`src/rtl/pipe_stage_skid.sv`:
```
// Inter-stage pipeline register with valid/ready handshake, a two-entry skid
// buffer for back-pressure and synchronous flush (bubble insert).
//
//  state   | meaning
//  --------+------------------------------------------------------------
//  S_EMPTY | nothing held, out_valid=0, in_ready=1          (occ=0)
//  S_ONE   | main entry held and presented, in_ready=1      (occ=1)
//  S_FULL  | main presented, skid holds the next entry,
//          | in_ready=0                                     (occ=2)
//
// The skid entry is valid exactly when the state is S_FULL, so its valid bit
// is carried by the state register rather than by a separate flop.
module pipe_stage_skid #(
    parameter int CTRL_W = 4,
    parameter int DATA_W = 32,
    parameter int DEST_W = 5
) (
    input  logic              clk,
    input  logic              rst,
    input  logic              flush,
    input  logic              in_valid,
    output logic              in_ready,
    input  logic [CTRL_W-1:0] in_ctrl,
    input  logic [DATA_W-1:0] in_alu,
    input  logic [DATA_W-1:0] in_rt,
    input  logic [DEST_W-1:0] in_dest,
    output logic              out_valid,
    input  logic              out_ready,
    output logic [CTRL_W-1:0] out_ctrl,
    output logic [DATA_W-1:0] out_alu,
    output logic [DATA_W-1:0] out_rt,
    output logic [DEST_W-1:0] out_dest,
    output logic [1:0]        occ
);

    typedef enum logic [1:0] {
        S_EMPTY = 2'd0,
        S_ONE   = 2'd1,
        S_FULL  = 2'd2
    } state_t;

    state_t            r_state;
    state_t            w_state_nxt;

    logic              r_main_valid;
    logic [CTRL_W-1:0] r_main_ctrl;
    logic [DATA_W-1:0] r_main_alu;
    logic [DATA_W-1:0] r_main_rt;
    logic [DEST_W-1:0] r_main_dest;

    logic [CTRL_W-1:0] r_skid_ctrl;
    logic [DATA_W-1:0] r_skid_alu;
    logic [DATA_W-1:0] r_skid_rt;
    logic [DEST_W-1:0] r_skid_dest;

    logic              w_in_fire;
    logic              w_out_fire;
    logic              w_load_main_in;
    logic              w_load_main_skid;
    logic              w_load_skid_in;
    logic              w_clr_main;

    assign w_in_fire  = in_valid & in_ready;
    assign w_out_fire = r_main_valid & out_ready;

    // State register.
    always_ff @(posedge clk or posedge rst) begin
        if (rst) begin
            r_state <= S_EMPTY;
        end else begin
            r_state <= w_state_nxt;
        end
    end

    // Next-state and datapath load selects; flush overrides every transition.
    always_comb begin
        w_state_nxt      = r_state;
        w_load_main_in   = 1'b0;
        w_load_main_skid = 1'b0;
        w_load_skid_in   = 1'b0;
        w_clr_main       = 1'b0;
        if (flush) begin
            w_state_nxt = S_EMPTY;
        end else begin
            case (r_state)
                S_EMPTY: begin
                    if (w_in_fire) begin
                        w_state_nxt    = S_ONE;
                        w_load_main_in = 1'b1;
                    end
                end
                S_ONE: begin
                    if (w_in_fire && w_out_fire) begin
                        w_load_main_in = 1'b1;
                    end else if (w_in_fire) begin
                        w_state_nxt    = S_FULL;
                        w_load_skid_in = 1'b1;
                    end else if (w_out_fire) begin
                        w_state_nxt = S_EMPTY;
                        w_clr_main  = 1'b1;
                    end
                end
                S_FULL: begin
                    if (w_out_fire) begin
                        w_state_nxt      = S_ONE;
                        w_load_main_skid = 1'b1;
                    end
                end
                default: begin
                    w_state_nxt = S_EMPTY;
                end
            endcase
        end
    end

    // Outputs: pure decode of registered state, so no in->out combinational path.
    always_comb begin
        in_ready  = 1'b1;
        occ       = 2'd0;
        case (r_state)
            S_EMPTY: begin
                in_ready = 1'b1;
                occ      = 2'd0;
            end
            S_ONE: begin
                in_ready = 1'b1;
                occ      = 2'd1;
            end
            S_FULL: begin
                in_ready = 1'b0;
                occ      = 2'd2;
            end
            default: begin
                in_ready = 1'b1;
                occ      = 2'd0;
            end
        endcase
        out_valid = r_main_valid;
        out_ctrl  = r_main_valid ? r_main_ctrl : '0;
        out_alu   = r_main_alu;
        out_rt    = r_main_rt;
        out_dest  = r_main_dest;
    end

    // Main entry: loaded from input or promoted from skid; data kept stale on drain.
    always_ff @(posedge clk or posedge rst) begin
        if (rst) begin
            r_main_valid <= 1'b0;
            r_main_ctrl  <= '0;
            r_main_alu   <= '0;
            r_main_rt    <= '0;
            r_main_dest  <= '0;
        end else if (flush) begin
            r_main_valid <= 1'b0;
            r_main_ctrl  <= '0;
            r_main_alu   <= '0;
            r_main_rt    <= '0;
            r_main_dest  <= '0;
        end else if (w_load_main_in) begin
            r_main_valid <= 1'b1;
            r_main_ctrl  <= in_ctrl;
            r_main_alu   <= in_alu;
            r_main_rt    <= in_rt;
            r_main_dest  <= in_dest;
        end else if (w_load_main_skid) begin
            r_main_valid <= 1'b1;
            r_main_ctrl  <= r_skid_ctrl;
            r_main_alu   <= r_skid_alu;
            r_main_rt    <= r_skid_rt;
            r_main_dest  <= r_skid_dest;
        end else if (w_clr_main) begin
            r_main_valid <= 1'b0;
        end
    end

    // Skid entry: captures the input arriving while main is stalled.
    always_ff @(posedge clk or posedge rst) begin
        if (rst) begin
            r_skid_ctrl <= '0;
            r_skid_alu  <= '0;
            r_skid_rt   <= '0;
            r_skid_dest <= '0;
        end else if (flush) begin
            r_skid_ctrl <= '0;
            r_skid_alu  <= '0;
            r_skid_rt   <= '0;
            r_skid_dest <= '0;
        end else if (w_load_skid_in) begin
            r_skid_ctrl <= in_ctrl;
            r_skid_alu  <= in_alu;
            r_skid_rt   <= in_rt;
            r_skid_dest <= in_dest;
        end
    end

endmodule

```
`config.mk`:
```
export PLATFORM = asap7
export DESIGN_NAME = pipe_stage_skid
export DESIGN_NICKNAME = d
export VERILOG_FILES = /design/src/rtl/pipe_stage_skid.sv
export SDC_FILE = /design/constraint.sdc
export NUM_CORES = 1
export LEC_CHECK = 0
export BUFFER_PORTS_ARGS = -buffer_cell BUFx2_ASAP7_75t_R
export CAP_MARGIN = 20
export CORE_MARGIN = 0.5
export CORE_UTILIZATION = 45
export CORNER = TC
export DETAILED_ROUTE_END_ITERATION = 6
export PLACE_DENSITY = 0.73
export SYNTH_ARGS = -nofsm -noshare
export SYNTH_HDL_FRONTEND = slang
export SYNTH_SLANG_ARGS = --single-unit
```
`constraint.sdc`:
```
# times in ps, capacitances in fF
create_clock -name clk -period 745 [get_ports clk]
set_input_delay 149 -clock clk [delete_from_list [all_inputs] [get_ports clk]]
set_output_delay 149 -clock clk [all_outputs]
set_load 2 [all_outputs]
```
==> out/metrics.yaml, run 1 <==
run:
  cap_viol_max_count: 0
critical_path:
  top_fanout_value_on_the_critical_path: 44
  cp-start-kind: "register"
  r2r_setup_slack_ps: 350
  rr_worst_depth: 5
  arrival_ps: 458
  critical_path.most_common_cell: "AND3x1_ASAP7_75t_R"
  critical-path-max-stage-delay_ps: 104
  critical_path.endpoint_type: "register"
  r2r_start: "r_state[0]"
  timing_worst_setup_path_type: "register to register"
  worstPathRequired_ps: 808
  r2r_end: "r_skid_rt[18]"
  crit_slowest_cell: "AND3x1_ASAP7_75t_R"
  crit_chain: "INVx1 -> AND3x1 -> AND3x1 -> BUFx3 -> AO22x1"
sta:
  unrepaired_setup_endpoints_after_global_routing: "no"
  final_min_period_over_clock_period: 0.530
  post_route_clock_skew_ps: 5.52
  finalWorstPathRequiredPeriod_ps: 395
  total_negative_setup_slack_ps: 0
  final-setup-viol-count: 0
  maxClockFrequency_mhz: 2530
  finalMaxSlewViolations: 0
  timing.final.hold_violations: 0
  tightest_slew_ps: 200
  slew_headroom: 0.376
clocking:
  tritoncts: "done"
  clk_pin_slew_ps: 16
  tritoncts.num_buffers: 17
  clk-insertion-delay-late_ps: 85
  cts.path.max_buffers: 2
  cts_sinks: 149
  holdBufCountCts: 0
  post_cts_resized: 0
  cts.repair_timing.setup_buffer_count: 0
  ctsHtreeMaxLevel: 4
  cts_root_buf: "BUFx4_ASAP7_75t_R"
yosys:
  synthDominantCellAreaShare: 0.505
  synth_sequential_area_ratio: 0.505
  largest_cells_by_area_after_synthesis: "DFFASRHQNx1_ASAP7_75t_R, AO22x1_ASAP7_75t_R, AOI21x1_ASAP7_75t_R"
  synthesis.area_per_instance_um2: 0.149
  yosys_warnings: 1
  yosysUniqueCellTypes: 23
  post_synth_instance_area_um2: 112
  syn-instance-count: 753
  synthDominantAreaCellType: "DFFASRHQNx1_ASAP7_75t_R"
  synth-seq-cells: 149
placement:
  place.gp.congestion: 0.528
  detailed_place_hpwl_mm: 1.49
  placedCellCount: 1120
  placement.io_buffers: 154
pwr:
  power_share_of_the_clock_group: 0.466
  netSwitchingFraction: 0.357
  cellLeakagePower_nw: 92.1
  p_int_mw: 0.296
  powerDensity_mw_per_mm2: 3480
  power.ir.vdd_worst_uv: 1740
  pwr-share-seq: 0.341
  net_load_switching_power_mw: 0.164
  share_comb_of_total_power: 0.193
floorplan:
  row_count: 58
  die_y_um: 16.8
  num_io_pins: 155
  die_width_um: 16.8
  fp.dieArea_um2: 281
  design.core.area_um2: 246
  initial_core_utilization: 0.455
finish:
  layout-area-overhead-vs-synth_pct: 18.3
  antenna_cells_inserted: 0
  final_common_cell: "BUFx2_ASAP7_75t_R"
  count_of_placed_standard_cells_in_the_final_layout_fillers_left_out: 1151
  layout.nets: 1101
  fraction_of_layout_cells_with_a_size_suffix_above_1: 0.202
  layout.cells.most_common_list: "BUFx2_ASAP7_75t_R, DFFASRHQNx1_ASAP7_75t_R, TIEHIx1_ASAP7_75t_R"
  layout.filler_cells: 1316
routing:
  wl_per_cell_um: 2.11
  first_iter_violations: 186
  antenna_violating_nets_post_route: 0
  detail_route.first_pass.iterations: 4
  dr_total_vias: 8037
  finalWirelength_mm: 2.43
  drc_errors: 0
  detail_route.vias_per_cell: 6.98
outcome:
  outcome: "completed"
worst_hold_path:
  min_delay_path_depth: 3
  min_delay_worst_endpoint: "out_alu[14]"
  holdCritPathClass: "register to register"
  worst_hold_startpoint: "r_skid_alu[14]"
grt:
  overflow: 0
  grt_first_pass_wirelength_mm: 3.87
  track_usage: 0.107
  vias_in_the_first_global_route: 7519
  grt_max_degree: 88
registers in the layout, summed over array words and instances, names as in the netlist:
register	cells
r_skid_rt	32
r_skid_dest	5
out_rt	32
r_main_ctrl	4
r_skid_ctrl	4
r_state	2
r_skid_alu	32
out_dest	5
out_valid	1
out_alu	32
power by group through the flow:
stage / combinational [mW] / sequential (mW) / clock (mW)
6_report: 0.0889 / 0.157 / 0.214
5_1_grt: 0.0943 / 0.157 / 0.223
4_1_cts: 0.0891 / 0.157 / 0.216
3_5_place_dp: 0.0890 / 0.160 / 0
3_3_place_gp: 0.0880 / 0.160 / 0
2_1_floorplan: 0.0774 / 0.159 / 0
cell usage after synthesis:
cell type	number
NAND3x1_ASAP7_75t_R	1
AO22x1_ASAP7_75t_R	73
BUFx3_ASAP7_75t_R	14
INVx1_ASAP7_75t_R	148
OA21x2_ASAP7_75t_R	2
AND2x4_ASAP7_75t_R	1
NAND2x2_ASAP7_75t_R	1
AO32x1_ASAP7_75t_R	1
TIEHIx1_ASAP7_75t_R	1
INVx5_ASAP7_75t_R	1
BUFx2_ASAP7_75t_R	32
DFFASRHQNx1_ASAP7_75t_R	149
AOI21x1_ASAP7_75t_R	74
BUFx12f_ASAP7_75t_R	7
AND3x1_ASAP7_75t_R	75
OR3x1_ASAP7_75t_R	74
BUFx6f_ASAP7_75t_R	10
OA211x2_ASAP7_75t_R	2
OAI21x1_ASAP7_75t_R	73
AO21x1_ASAP7_75t_R	3
NAND2x1_ASAP7_75t_R	4
NOR2x1_ASAP7_75t_R	5
AND2x2_ASAP7_75t_R	2
metal layers:
| layer | routed length, um | track usage | vias up |
|---|---|---|---|
| M1 | - | - | 2902 |
| M2 | 932 | 0.268 | 4485 |
| M3 | 1160 | 0.203 | 552 |
| M4 | 281 | 0.0352 | 98 |
| M5 | 62 | 0.0272 | 0 |
| M6 | 0 | 0 | 0 |
| M7 | 0 | 0 | - |
worst max-delay path by stage:
stage                from             end  slack, ps  cells past startpoint
2_1_floorplan         rst      out_alu[0]        192                      1
3_3_place_gp        flush  r_skid_dest[2]        215                      5
3_5_place_dp        flush    r_skid_rt[2]        282                      5
4_1_cts        r_state[1]          occ[1]        351                      4
5_1_grt        r_state[0]   r_skid_rt[18]        333                      5
6_report       r_state[0]   r_skid_rt[18]        350                      5
logic make-up after synthesis:
family          count (synthesis)  synth area share
buf+inv                       212             0.120
simple gates                  163             0.129
compound gates                228             0.246
flops                         149             0.505
other cells                     1          0.000391
through the flow:
step	hold WS (ps)	worst slack (ps)	power, mW	util	area (um2)
after floorplan	65.9	192	0.236	-	118
after global placement	67.3	215	0.248	0.517	127
after detailed placement	68.0	282	0.249	0.518	128
after CTS	67.4	351	0.462	0.538	132
after global routing	69.4	333	0.474	0.538	132
final	67.0	350	0.460	0.538	132
final cells by class:
cell class | count | area (um2) | area share
inverters | 149 | 6.62 | 0.0500
well taps | 116 | 3.38 | 0.0255
flip-flops and latches | 149 | 56.5 | 0.427
tie cells | 149 | 6.52 | 0.0492
clock inverters | 10 | 0.889 | 0.00672
clock buffers | 21 | 3.99 | 0.0302
repair buffers | 166 | 12.5 | 0.0945
multi-input cells | 391 | 42.0 | 0.317
critical path, delay by kind of cell (launching register included):
kind / cells / cell delay (ps)
compound gates: 1 / 42
buf+inv: 2 / 97
flops: 1 / 82
simple gates: 2 / 138
(Power assumes the default switching activity.)
==> run 2, diff against run 1 <==
PLACE_DENSITY = 0.75   (was 0.73)
clock period = 360 ps   (was 745 ps; I/O delays follow)
==> out/metrics.yaml, run 2 (synthesized netlist as in run 1, its figures left out) <==
critical_path:
  arrival_ps: 256  # -203 ps
  timing_worst_setup_path_type: "register to output port"
  top_fanout_value_on_the_critical_path: 4  # -91%
  critical-path-max-stage-delay_ps: 70  # -34 ps
  critical_path.most_common_cell: "INVx1_ASAP7_75t_R"
  crit_chain: "INVx1 -> NAND2x1 -> INVx1 -> BUFx2"
  cp-start-kind: "register"
  crit_slowest_cell: "DFFASRHQNx1_ASAP7_75t_R"
  worstPathRequired_ps: 288  # -520 ps
  critical_path.endpoint_type: "output port"
routing:
  antenna_violating_nets_post_route: 0  # unchanged
  detail_route.vias_per_cell: 7.00  # +0.27%
  dr_total_vias: 8087  # +0.62%
  detail_route.first_pass.iterations: 4  # unchanged
  wl_per_cell_um: 2.12  # +0.15%
  finalWirelength_mm: 2.44  # +0.49%
  first_iter_violations: 224  # +20%
  drc_errors: 0  # unchanged
sta:
  total_negative_setup_slack_ps: 0  # unchanged
  unrepaired_setup_endpoints_after_global_routing: "no"
  post_route_clock_skew_ps: 4.61  # -0.903 ps
  slew_headroom: 0.520  # +0.144
  final_min_period_over_clock_period: 0.910
  finalWorstPathRequiredPeriod_ps: 328
  maxClockFrequency_mhz: 3050
  tightest_slew_ps: 154  # -45.9 ps
  setup_ws_ps: 32.5  # -318 ps
  timing.hold.ws_ps: 10.1  # -56.8 ps
  timing.final.hold_violations: 0  # unchanged
  final-setup-viol-count: 0  # unchanged
  finalMaxSlewViolations: 0  # unchanged
finish:
  layout.filler_cells: 1345  # +2.2%
  final_common_cell: "BUFx2_ASAP7_75t_R"
  layout.nets: 1107  # +0.54%
  fin_util: 0.541  # +0.00320
  count_of_placed_standard_cells_in_the_final_layout_fillers_left_out: 1155  # +0.35%
  fraction_of_layout_cells_with_a_size_suffix_above_1: 0.205  # +0.00307
  final_area_um2: 133  # +0.59%
  layout.cells.most_common_list: "BUFx2_ASAP7_75t_R, DFFASRHQNx1_ASAP7_75t_R, TIEHIx1_ASAP7_75t_R"
  layout-area-overhead-vs-synth_pct: 19.0
  antenna_cells_inserted: 0  # unchanged
clocking:
  cts_root_buf: "BUFx4_ASAP7_75t_R"
  cts.path.max_buffers: 2  # unchanged
  post_cts_resized: 0  # unchanged
  holdBufCountCts: 0  # unchanged
  tritoncts: "done"
  cts.repair_timing.setup_buffer_count: 0  # unchanged
  ctsHtreeMaxLevel: 4  # unchanged
  tritoncts.num_buffers: 17  # unchanged
  clk-insertion-delay-late_ps: 83  # -2 ps
  cts_sinks: 149  # unchanged
  clk_pin_slew_ps: 16  # about the same
floorplan:
  die_width_um: 16.8  # unchanged
  initial_core_utilization: 0.455  # unchanged
  fp.dieArea_um2: 281  # unchanged
  die_y_um: 16.8  # unchanged
  num_io_pins: 155  # unchanged
  row_count: 58  # unchanged
  design.core.area_um2: 246  # unchanged
outcome:
  outcome: "completed"
grt:
  overflow: 0  # unchanged
  grt_first_pass_wirelength_mm: 3.85  # -0.65%
  track_usage: 0.107  # -0.000345
  vias_in_the_first_global_route: 7635  # +1.5%
  grt_max_degree: 74  # -16%
placement:
  placedCellCount: 1126  # +0.54%
  dpl_cell_area_um2: 128  # +0.59%
  detailed_place_hpwl_mm: 1.51  # +1.3%
  placement.io_buffers: 154  # unchanged
  place.gp.congestion: 0.542  # +2.7%
  detailedPlace.worstSlack_ps: 49.6  # -232 ps
pwr:
  powerDensity_mw_per_mm2: 7220  # +110%
  power.ir.vdd_worst_uv: 2890  # +66%
  cellLeakagePower_nw: 93.5  # +1.6%
  total_power_mw: 0.962  # +110%
worst_hold_path:
  holdCritPathClass: "primary input to register"
run:
  cap_viol_max_count: 0  # unchanged
run 2: cell types whose count changed in the layout (fill, tap and decap cells not counted), sizes merged:
cell / previous run / this run
INV: 159 / 155
BUF: 187 / 195
run 2: cell type report:
type | instances | area (um2) | share of cell area
sequential | 149 | 56.5 | 0.424
multi-input combinational | 391 | 42.0 | 0.315
timing repair buffer | 172 | 13.3 | 0.0996
inverter | 149 | 6.62 | 0.0497
tie | 149 | 6.52 | 0.0489
clock buffer | 23 | 4.40 | 0.0331
tap | 116 | 3.38 | 0.0254
clock inverter | 6 | 0.510 | 0.00383
run 2: worst paths after layout:
| path | startpoint | endpoint | slack, ps | cells after the start |
|---|---|---|---|---|
| worst max-delay path | r_state[1] | occ[1] | 32 | 4 |
| worst min-delay path | in_rt[8] | r_skid_rt[8] | 10 | 2 |
| worst max register to register | out_valid | out_alu[14] | 49 | 6 |
| worst min register to register | r_skid_ctrl[0] | r_main_ctrl[0] | 66 | 3 |
| max in group asynchronous | rst | r_skid_dest[1] | 238 | 3 |
| min in group asynchronous | rst | r_skid_alu[7] | 10 | 2 |
run 2: routing by layer:
| metal | routed length [um] | global-route usage | share of wire |
|---|---|---|---|
| M2 | 876 | 0.253 | 0.36 |
| M3 | 1240 | 0.219 | 0.51 |
| M4 | 260 | 0.0272 | 0.11 |
| M5 | 62 | 0.0265 | 0.025 |
| M6 | 0 | 0 | 0 |
| M7 | 0 | 0 | 0 |
run 2: where the power goes:
group	switching (mW)	total, mW	leakage [nW]	internal [mW]
sequential	0.0111	0.324	21.4	0.313
clock	0.192	0.449	7.09	0.257
combinational	0.126	0.188	65.1	0.0614
total	0.330	0.962	93.5	0.632
run 2: critical path, delay by kind of cell, from the launching register on:
kind	cells	cell delay [ps]
buffers and inverters	3	74
flip-flops	1	70
AND/OR/NAND/NOR	1	28
==> run 3, diff against run 2 <==
REMOVE_ABC_BUFFERS = 1   (was default)
==> out/metrics.yaml, run 3 (synthesized netlist as in run 1, its figures left out) <==
placement:
  place.gp.congestion: 0.527  # -2.7%
  placement.io_buffers: 154  # unchanged
  dpl_cell_area_um2: 129  # +0.48%
  detailed_place_hpwl_mm: 1.45  # -4.0%
sta:
  unrepaired_setup_endpoints_after_global_routing: "no"
  timing.final.hold_violations: 0  # unchanged
  finalWorstPathRequiredPeriod_ps: 312  # -15.8 ps
  maxClockFrequency_mhz: 3210  # +5.1%
  tightest_slew_ps: 148  # -5.58 ps
  final_min_period_over_clock_period: 0.866  # -0.0440
  post_route_clock_skew_ps: 5.16  # +0.549 ps
  finalMaxSlewViolations: 0  # unchanged
  slew_headroom: 0.538  # +0.0174
  final-setup-viol-count: 0  # unchanged
clocking:
  cts_root_buf: "BUFx4_ASAP7_75t_R"
  tritoncts.num_buffers: 17  # unchanged
  cts_sinks: 149  # unchanged
  holdBufCountCts: 0  # unchanged
  clk-insertion-delay-late_ps: 84  # about the same
  cts.repair_timing.setup_buffer_count: 0  # unchanged
  tritoncts: "done"
  cts.path.max_buffers: 2  # unchanged
  ctsHtreeMaxLevel: 4  # unchanged
  clk_pin_slew_ps: 18  # +2 ps
  post_cts_resized: 0  # unchanged
finish:
  final_common_cell: "BUFx2_ASAP7_75t_R"
  layout-area-overhead-vs-synth_pct: 19.8
  layout.nets: 1110  # +0.27%
  antenna_cells_inserted: 0  # unchanged
  fraction_of_layout_cells_with_a_size_suffix_above_1: 0.210  # +0.00456
  final_area_um2: 134  # +0.65%
  layout.cells.most_common_list: "BUFx2_ASAP7_75t_R, DFFASRHQNx1_ASAP7_75t_R, TIEHIx1_ASAP7_75t_R"
  fin_util: 0.545  # +0.00350
grt:
  vias_in_the_first_global_route: 7548  # -1.1%
  grt_first_pass_wirelength_mm: 3.73  # -3.0%
  grt_max_degree: 76  # +2.7%
  overflow: 0  # unchanged
  track_usage: 0.102  # -0.00489
floorplan:
  die_width_um: 16.8  # unchanged
  fp.dieArea_um2: 281  # unchanged
  design.core.area_um2: 246  # unchanged
  initial_core_utilization: 0.455  # unchanged
  num_io_pins: 155  # unchanged
  die_y_um: 16.8  # unchanged
  row_count: 58  # unchanged
critical_path:
  cp-start-kind: "register"
  top_fanout_value_on_the_critical_path: 73  # +69
  worstPathRequired_ps: 418  # +130 ps
  timing_worst_setup_path_type: "register to register"
  arrival_ps: 370  # +115 ps
  critical_path.endpoint_type: "register"
pwr:
  cellLeakagePower_nw: 94.7  # +1.2%
  power.ir.vdd_worst_uv: 2840  # -1.6%
  powerDensity_mw_per_mm2: 7150  # -0.89%
run:
  cap_viol_max_count: 0  # unchanged
worst_hold_path:
  holdCritPathClass: "primary input to register"
outcome:
  outcome: "completed"
routing:
  finalWirelength_mm: 2.33  # -4.5%
  detail_route.vias_per_cell: 6.96  # -0.60%
  drc_errors: 0  # unchanged
  wl_per_cell_um: 2.01  # -5.0%
  detail_route.first_pass.iterations: 4  # unchanged
  antenna_violating_nets_post_route: 0  # unchanged
  first_iter_violations: 183  # -18%
  dr_total_vias: 8080  # -0.087%
-- run 3: changes by cell type in the layout (fill, tap and decap cells not counted) --
cell	delta
BUFx10_ASAP7_75t_R	+4
CKINVDCx5p33_ASAP7_75t_R	+1
BUFx6f_ASAP7_75t_R	-2
BUFx2_ASAP7_75t_R	+1
BUFx3_ASAP7_75t_R	+1
BUFx8_ASAP7_75t_R	-2
INVx4_ASAP7_75t_R	-1
INVx3_ASAP7_75t_R	+4
-- run 3: routing by layer --
metal,global-route usage,part of all wire,wire length (um),vias up
M1,-,-,-,2921
M7,0,0,0,-
M6,0,0,0,0
M3,0.204,0.50,1170,601
M2,0.248,0.37,852,4450
M4,0.0245,0.10,243,108
M5,0.0279,0.030,71,0
-- run 3: area by class of cell --
| class | instances | area [um2] |
|---|---|---|
| tap | 116 | 3.38 |
| sequential | 149 | 56.5 |
| fill | 1305 | 112 |
| multi-input combinational | 391 | 42.0 |
| clock inverter | 10 | 1.04 |
| clock buffer | 22 | 4.13 |
| timing repair buffer | 175 | 13.9 |
| tie | 149 | 6.52 |
| inverter | 149 | 6.62 |
-- run 3: worst max-delay path, stage by stage, from the launching register on --
cell                     delay, ps
DFFASRHQNx1_ASAP7_75t_R         71
AND2x4_ASAP7_75t_R              30
AO21x1_ASAP7_75t_R              26
AO32x2_ASAP7_75t_R              43
BUFx10_ASAP7_75t_R              36
OR3x1_ASAP7_75t_R               45
OAI21x1_ASAP7_75t_R             10
-- run 3: power breakdown --
part           internal (mW)  switching, mW
combinational         0.0639          0.125
clock                  0.246          0.199
sequential             0.313         0.0110
total                  0.623          0.336
-- run 3: metrics by stage --
step / hold slack, ps / total power [mW] / cells / worst slack (ps) / setup TNS (ps)
4_1_cts: 7.02 / 0.963 / 1161 / 49.6 / 0
5_1_grt: 2.77 / 0.990 / 1161 / 39.6 / 0
3_5_place_dp: 67.4 / 0.520 / 1129 / 44.9 / 0
3_3_place_gp: 67.7 / 0.519 / 1129 / 46.9 / 0
6_report: 8.57 / 0.959 / 1161 / 48.3 / 0
2_1_floorplan: 65.8 / 0.456 / 838 / -415 / -47630
-- run 3: path summary, 6_finish.rpt --
check                      slack (ps)          start  cells past startpoint        endpoint
max                                48     r_state[1]                      6      out_rt[11]
min                                 9     in_alu[26]                      2  r_skid_alu[26]
max in group asynchronous         241            rst                      3  r_skid_alu[20]
max reg2reg                        48     r_state[1]                      6      out_rt[11]
min in group asynchronous          14            rst                      2    r_skid_rt[1]
min reg2reg                        66  r_skid_rt[16]                      3      out_rt[16]
